## config.mk

```make
export PLATFORM = asap7
export DESIGN_NAME = grid_dump
export DESIGN_NICKNAME = d
export VERILOG_FILES = /design/src/rtl/grid_dump.sv
export SDC_FILE = /design/constraint.sdc
export NUM_CORES = 2
export LEC_CHECK = 0
export BUFFER_PORTS_ARGS = -buffer_cell BUFx4_ASAP7_75t_R
export CAP_MARGIN = 15
export CORE_UTILIZATION = 40
export CORNER = WC
export DETAILED_ROUTE_END_ITERATION = 8
export MAX_ROUTING_LAYER = M5
export REMOVE_ABC_BUFFERS = 1
export SYNTH_ARGS = -nofsm -noshare
export SYNTH_HDL_FRONTEND = slang
export SYNTH_SLANG_ARGS = --single-unit
```

## constraint.sdc

```tcl
# times in ps, capacitances in fF
create_clock -name clock -period 2070 [get_ports clock]
set_clock_uncertainty 15 [all_clocks]
set_input_delay 414 -clock clock [delete_from_list [all_inputs] [get_ports clock]]
set_output_delay 414 -clock clock [all_outputs]
set_load 10 [all_outputs]
```

## src/rtl/grid_dump.sv

```systemverilog
// rtl/grid_dump.sv - snapshots solved tile values and streams them out one tile per beat (GRID_DUMP_ASCII_EN selects ASCII out_data)
module grid_dump #(
    parameter int ORD = 3,
    parameter int DW  = $clog2(ORD*ORD+1)
) (
    input  logic                              clock,
    input  logic                              reset,
    input  logic                              start,
    input  logic                              grid_done,
    input  logic                              grid_success,
    input  logic [ORD*ORD*ORD*ORD*ORD*ORD-1:0] values,
    output logic                              busy,
    output logic                              out_valid,
    input  logic                              out_ready,
`ifdef GRID_DUMP_ASCII_EN
    output logic [7:0]                        out_data,
`else
    output logic [DW-1:0]                     out_data,
`endif
    output logic [$clog2(ORD*ORD)-1:0]        out_row,
    output logic [$clog2(ORD*ORD)-1:0]        out_col,
    output logic                              out_last,
    output logic                              out_bad,
    output logic                              fail,
    output logic                              finished
);

    localparam int LEN  = ORD*ORD;
    localparam int AREA = LEN*LEN;
    localparam int CW   = $clog2(LEN);
    localparam int IW   = $clog2(AREA);
    localparam logic [CW-1:0] COL_MAX = CW'(LEN-1);
    localparam logic [IW-1:0] IDX_MAX = IW'(AREA-1);

    typedef enum logic [1:0] {S_IDLE, S_WAIT, S_SEND} state_t;

    state_t              state, state_next;
    logic [AREA*LEN-1:0] snap;
    logic [IW-1:0]       idx;
    logic [CW-1:0]       row, col;
    logic                fail_q, finished_q;
    logic                load, fail_set, xfer, last;
    logic [LEN-1:0]      tile;
    logic [DW-1:0]       digit;
    logic                multi;

    always_ff @(posedge clock or negedge reset) begin
        if (!reset) state <= S_IDLE;
        else        state <= state_next;
    end

    always_comb begin
        state_next = state;
        load       = 1'b0;
        fail_set   = 1'b0;
        case (state)
            S_IDLE: if (start) state_next = S_WAIT;
            S_WAIT: begin
                if (grid_done) begin
                    if (grid_success) begin
                        load       = 1'b1;
                        state_next = S_SEND;
                    end else begin
                        fail_set   = 1'b1;
                        state_next = S_IDLE;
                    end
                end
            end
            S_SEND: if (out_ready && last) state_next = S_IDLE;
            default: state_next = S_IDLE;
        endcase
    end

    assign xfer = (state == S_SEND) && out_ready;
    assign last = (idx == IDX_MAX);

    // Counters return to zero after the final beat so the next dump starts clean.
    always_ff @(posedge clock or negedge reset) begin
        if (!reset) begin
            snap       <= '0;
            idx        <= '0;
            row        <= '0;
            col        <= '0;
            fail_q     <= 1'b0;
            finished_q <= 1'b0;
        end else begin
            fail_q     <= fail_set;
            finished_q <= xfer && last;
            if (load) begin
                snap <= values;
                idx  <= '0;
                row  <= '0;
                col  <= '0;
            end else if (xfer) begin
                if (last) begin
                    idx <= '0;
                    row <= '0;
                    col <= '0;
                end else begin
                    idx <= idx + 1'b1;
                    if (col == COL_MAX) begin
                        col <= '0;
                        row <= row + 1'b1;
                    end else begin
                        col <= col + 1'b1;
                    end
                end
            end
        end
    end

    assign tile  = snap[idx*LEN +: LEN];
    assign multi = |(tile & (tile - LEN'(1)));

    // Scanning downward lets the lowest set bit win on malformed tiles.
    always_comb begin
        digit = '0;
        for (int k = LEN-1; k >= 0; k--) begin
            if (tile[k]) digit = DW'(k+1);
        end
    end

`ifdef GRID_DUMP_ASCII_EN
    logic [7:0] ascii;
    always_comb begin
        ascii = 8'h2E;
        if (digit == '0)           ascii = 8'h2E;
        else if (digit <= DW'(9))  ascii = 8'h30 + 8'(digit);
        else                       ascii = 8'h37 + 8'(digit);
    end
    assign out_data = out_valid ? ascii : 8'h00;
`else
    assign out_data = out_valid ? digit : '0;
`endif

    assign busy      = (state != S_IDLE);
    assign out_valid = (state == S_SEND);
    assign out_row   = out_valid ? row : '0;
    assign out_col   = out_valid ? col : '0;
    assign out_last  = out_valid && last;
    assign out_bad   = out_valid && multi;
    assign fail      = fail_q;
    assign finished  = finished_q;

endmodule

```

After elaboration in Yosys (flattened, before gate mapping)
Index checks and enable logic that the tools add are counted.
- latch bits: 0
- memories kept: 0
- ROM bits: 0
- RAM bits: 0
- input port bits: 735
- logic and storage cells: 67
- register bits: 748
- bitwise gates (word level): 1
- magnitude comparators: 0
- $add $sub $neg: 4
- mux-type cells: 34
- reduce and logical (&&, ||, !) cells: 12
- divide/modulo/power cells: 0
- multiply operators: 1
- eq/ne operators: 7
- shift operators: 1
- operators by type and width (operator ; number):
    indexed part select 729 x 12 -> 9 bit ; 1
    2-to-1 mux 4 bit ; 20
    2-to-1 mux 7 bit ; 3
    multiplier 7 x 4 -> 11 bit (second input constant) ; 1
    AND 9 bit ; 1
    OR reduction 9 bit ; 1
    subtractor 9 x 1 -> 9 bit (second input constant) ; 1
    adder 4 x 1 -> 4 bit (second input constant) ; 2
    2-to-1 mux 2 bit ; 4
    adder 7 x 1 -> 7 bit (second input constant) ; 1
    == test 7 bit (second input constant) ; 1
    2-to-1 mux 1 bit ; 6
    one-hot mux 2 bit (3 select lines) ; 1
    logical AND 1 bit ; 5
    == test 4 bit (second input constant) ; 1
    != test 2 bit (second input constant) ; 2
    nonzero test 2 bit ; 2
    AND reduction 3 bit ; 1
    nonzero test 3 bit ; 1
    == test 2 x 1 -> 1 bit (second input constant) ; 1
    == test 2 bit (second input constant) ; 1
    logical NOT 2 bit ; 1
    != test 2 x 1 -> 1 bit (second input constant) ; 1
    AND reduction 2 bit ; 1

Logic depth before layout (Yosys ltp)
- word-level depth: 12
- gate-level depth with buffers: 12
- depth with buffers taken out: 9

Worst setup path after synthesis
Ideal clock, no wire load.
- kind: register to output
- start point: register idx[1]
- end point: output port out_bad
- arrival: 673.3 ps
- stages on the path, launching flop included: 11
- buffers on the path: 3
- setup slack: 967.7 ps
- cell sequence: DFFASRHQNx1 BUFx3 BUFx2 BUFx2 OA211x2 OR4x1 OA221x2 OR4x1 OR5x1 OA22x2 OA31x2
- cells in the longest elaborated chain, start to end: 6
- RTL lines (item ; line ; source):
    start: declaration ; 39 ; logic [IW-1:0] idx;
    start signal: assignment ; 100 ; idx <= idx + 1'b1;
    multiplier 7 x 4 -> 11 bit * ; 112 ; assign tile = snap[idx*LEN +: LEN];
    indexed part select 729 x 12 -> 9 bit * ; 112 ;
    subtractor 9 x 1 -> 9 bit ; 113 ; assign multi = |(tile & (tile - LEN'(1)));
    AND 9 bit * ; 113 ;
    OR reduction 9 bit * ; 113 ;
    logical AND 1 bit * ; 141 ; assign out_bad = out_valid && multi;
    end: declaration ; 23 ; output logic out_bad,
Mark *: on every way between the ends. The rest lies on a longest branch, timed or not.

Worst setup path after layout
Same ends and word-level chain as after synthesis.

==> run summary <==
Overall die width - 39.6 um
Top area cells in the synthesized netlist - DFFASRHQNx1 (50%), AO21x1 (12%), NOR2x1 (6.6%)
Effective utilization at floorplan - 40.5%
Clock-pin transition on the worst setup and hold timing paths - 25 ps
Share of layout cells above drive strength 1 - 26.7%
VDD IR-drop max - 1120 uV
Place WS - 572 ps
Setup fix buffers added after clock tree synthesis - 0
Sum of negative setup slack - 0 ps
Required time of the worst setup path - 1641 ps
I/O Pins - 753
Logic gate share of total power - 47.6%
DR WL/cell - 3.17 um
Top-area cell type share of the netlist area - 50.1%
List of most frequent post-synthesis cells - AO21x1 (767), DFFASRHQNx1 (748), NOR2x1 (427), AND3x1 (350), INVx1 (337)
Input/output buffers - 752
Die height - 39.6 um
Category of the worst setup path launch point - flop
Internal cell power - 1170 uW
Slew of the pin with the lowest slew margin - 312 ps
Achievable Freq - 0.595 GHz
DR vias - 44100
Hpwl dp - 12.6 mm
Part of the cycle the worst path needs - 81.1%
Count of mapped cells out of synthesis - 4001
DR DRC count - 0
Mean instance size in the synthesized netlist - 0.141 sq um
M2 wire length - 6.61 mm
Final instance area - 688 sq um
Footprint of the flip-flops and latches - 284 sq um
Number of nets in the layout - 6010
Layout overhead on the synthesized area - 21.6%
M4 wire length - 2.25 mm
Footprint of the multi-input gates - 242 sq um
Via density per instance - 7.79
Final wirelength - 17.9 mm
Gr ovfl total - 0
Most used standard cell by instance count after synthesis - AO21x1
End-of-flow core utilization - 49.2%
Post-layout minimum cycle time - 1680 ps
Arrival time worst endpoint - 1251 ps
Routability Congestion - 0.638
Leakage - 6.54 uW
Synth cell types - 35
Worst reg2reg path endpoint - row[2]
Post-synth top flop - DFFASRHQNx1
Hold Path Stages - 1
TritonCTS clock tree - built
Placed cell area - 667 sq um
Post-synthesis cell area - 566 sq um
Launch instance of the worst min-delay path - row[2]
Buffer cell driving the clock tree root - BUFx8
Number of clock buffers inserted by TritonCTS - 46
H-tree lvl count - 2
# setup viols final - 0
Final non-filler cell total - 5657
Headroom to the max-slew limit - 2.59%
Max-capacitance violation count - 0
Power density normalized to cell area - 2670 nW/um^2
DIE AREA - 1570 sq um
R2r worst-path depth - 9
First-pass iteration count of the detailed router - 4
Sequential Power Share - 37.5%
Post-cts gate resize count - 0
Part of the power in the clock network - 14.9%
Rows - 138
Register bit count reported by yosys - 748
Yosys warning total - 1
Endpoints failing hold - 0
Endpoint of the worst hold path - row[2]
Sum of M3 wire segment lengths after detailed routing - 8.34 mm
RSZ-0062 raised after global routing - false
Buffer depth of the longest clock path - 3
Count of inserted antenna diode cells - 0
Switching power share of the total - 35.8%
First-pass GRT wire length - 25.2 mm
Iter 0 DRT Violations - 1519
Critical path class - flop to primary output
Floorplan Core Area - 1400 sq um
NetSw - 659 uW
Post-synthesis cell type with the largest combined area - DFFASRHQNx1
Via count of the first global-routing pass - 38200
Final Worst Setup Slack - 390 ps
Insertion delay of the later-clocked pin in the worst-skew pair - 152 ps
Worst-path maximum fanout - 63
Kind of capture point of the worst setup path - primary output
FF-to-FF Start - idx[0]
Final-layout fill cell count - 7345
Placed Cells - 5571
Global Route Usage Sum - 17.2%
Pin count of the biggest net entering global routing - 111
Share of flip-flops with an asynchronous set or reset after synthesis - 100%
Remaining number of nets flagged by the antenna check after routing - 0
Status - complete, no violations
Minimum setup slack among reg-to-reg paths - 1182 ps
Number of max-slew violations in the final report - 0
Clock Sink Count - 748
Hold-fix buffer count after cts - 0
Worst hold-check path type - flop to flop
Sequential area share after synthesis - 50.1%
## worst max path at each step
stage / start / end / slack (ps)
detailed placement: idx[1] / out_bad / 572
global placement: idx[1] / out_bad / 570
floorplan: idx[1] / out_bad / -4811
CTS: idx[1] / out_bad / 395
global route: idx[1] / out_bad / 352
finish: idx[1] / out_bad / 390
## through the flow
step / total power, uW / hold slack (ps)
CTS: 1840 / 77.4
detailed placement: 1560 / 77.2
floorplan: 1700 / 72.0
global placement: 1560 / 75.0
global route: 1900 / 79.5
finish: 1840 / 77.7
## sequential cells by signal, indices dropped and copies added, names as in the netlist
register / count
snap: 729
finished: 1
row: 4
col: 4
state: 2
idx: 7
fail: 1
## power by group through the flow
stage | combinational, uW | clock [uW] | sequential, uW
detailed placement | 866 | 0 | 696
finish | 876 | 274 | 690
CTS | 870 | 275 | 690
global route | 918 | 286 | 699
floorplan | 979 | 0 | 718
global placement | 859 | 0 | 696
## cell usage in the layout (no fill, tap or decap), types with 3 or more instances in the layout
| cell type | instances |
|---|---|
| AND2x2 | 17 |
| AND3x1 | 350 |
| AND4x1 | 14 |
| AO21x1 | 767 |
| AO221x1 | 25 |
| AO32x1 | 3 |
| BUFx10 | 11 |
| BUFx16f | 44 |
| BUFx2 | 19 |
| BUFx3 | 14 |
| BUFx4 | 750 |
| BUFx5 | 31 |
| BUFx6f | 8 |
| BUFx8 | 13 |
| DFFASRHQNx1 | 748 |
| INVx1 | 335 |
| INVx3 | 5 |
| NAND2x1 | 323 |
| NOR2x1 | 427 |
| OA211x2 | 317 |
| OA21x2 | 97 |
| OA221x2 | 4 |
| OA33x2 | 6 |
| OAI21x1 | 57 |
| OR2x2 | 61 |
| OR3x1 | 52 |
| OR4x1 | 34 |
| OR5x1 | 5 |
| TIEHIx1 | 748 |
## final cells by class
| type | instances | area share [%] |
|---|---|---|
| multi-input combinational | 2574 | 35.2 |
| clock buffer | 73 | 2.69 |
| sequential | 748 | 41.2 |
| clock inverter | 11 | 0.252 |
| timing repair buffer | 819 | 12.3 |
| tie | 748 | 4.76 |
| inverter | 338 | 2.17 |
| tap | 346 | 1.47 |
## per-layer routing
metal	global-route usage (%)	up-vias	part of all wire [%]
M2	32.0	24800	37
M1	-	15400	-
M6	-	0	0
M7	-	-	0
M4	4.28	526	13
M3	25.7	3321	47
M5	3.10	0	4.0
## worst max-delay path, cell delays in order, from the launching register on
cell         delay (ps)
DFFASRHQNx1         104
BUFx5                96
BUFx3               130
BUFx3               141
NAND2x1              27
OA211x2              62
OA21x2               40
OR4x1                70
AND3x1               40
OR4x1                92
OR5x1                82
OA22x2               41
OA31x2               42
BUFx4                59
## kinds of logic after synthesis
group | synth area share [%]
AO/OA/AOI/OAI | 22.6
buffers and inverters | 7.12
adder cells (fa/ha/maj) | 0.0464
AND/OR/NAND/NOR | 20.1
other | 0.00773
XOR/XNOR | 0.0567
flip-flops | 50.1
Note: power is estimated with default switching activity, not from simulation.
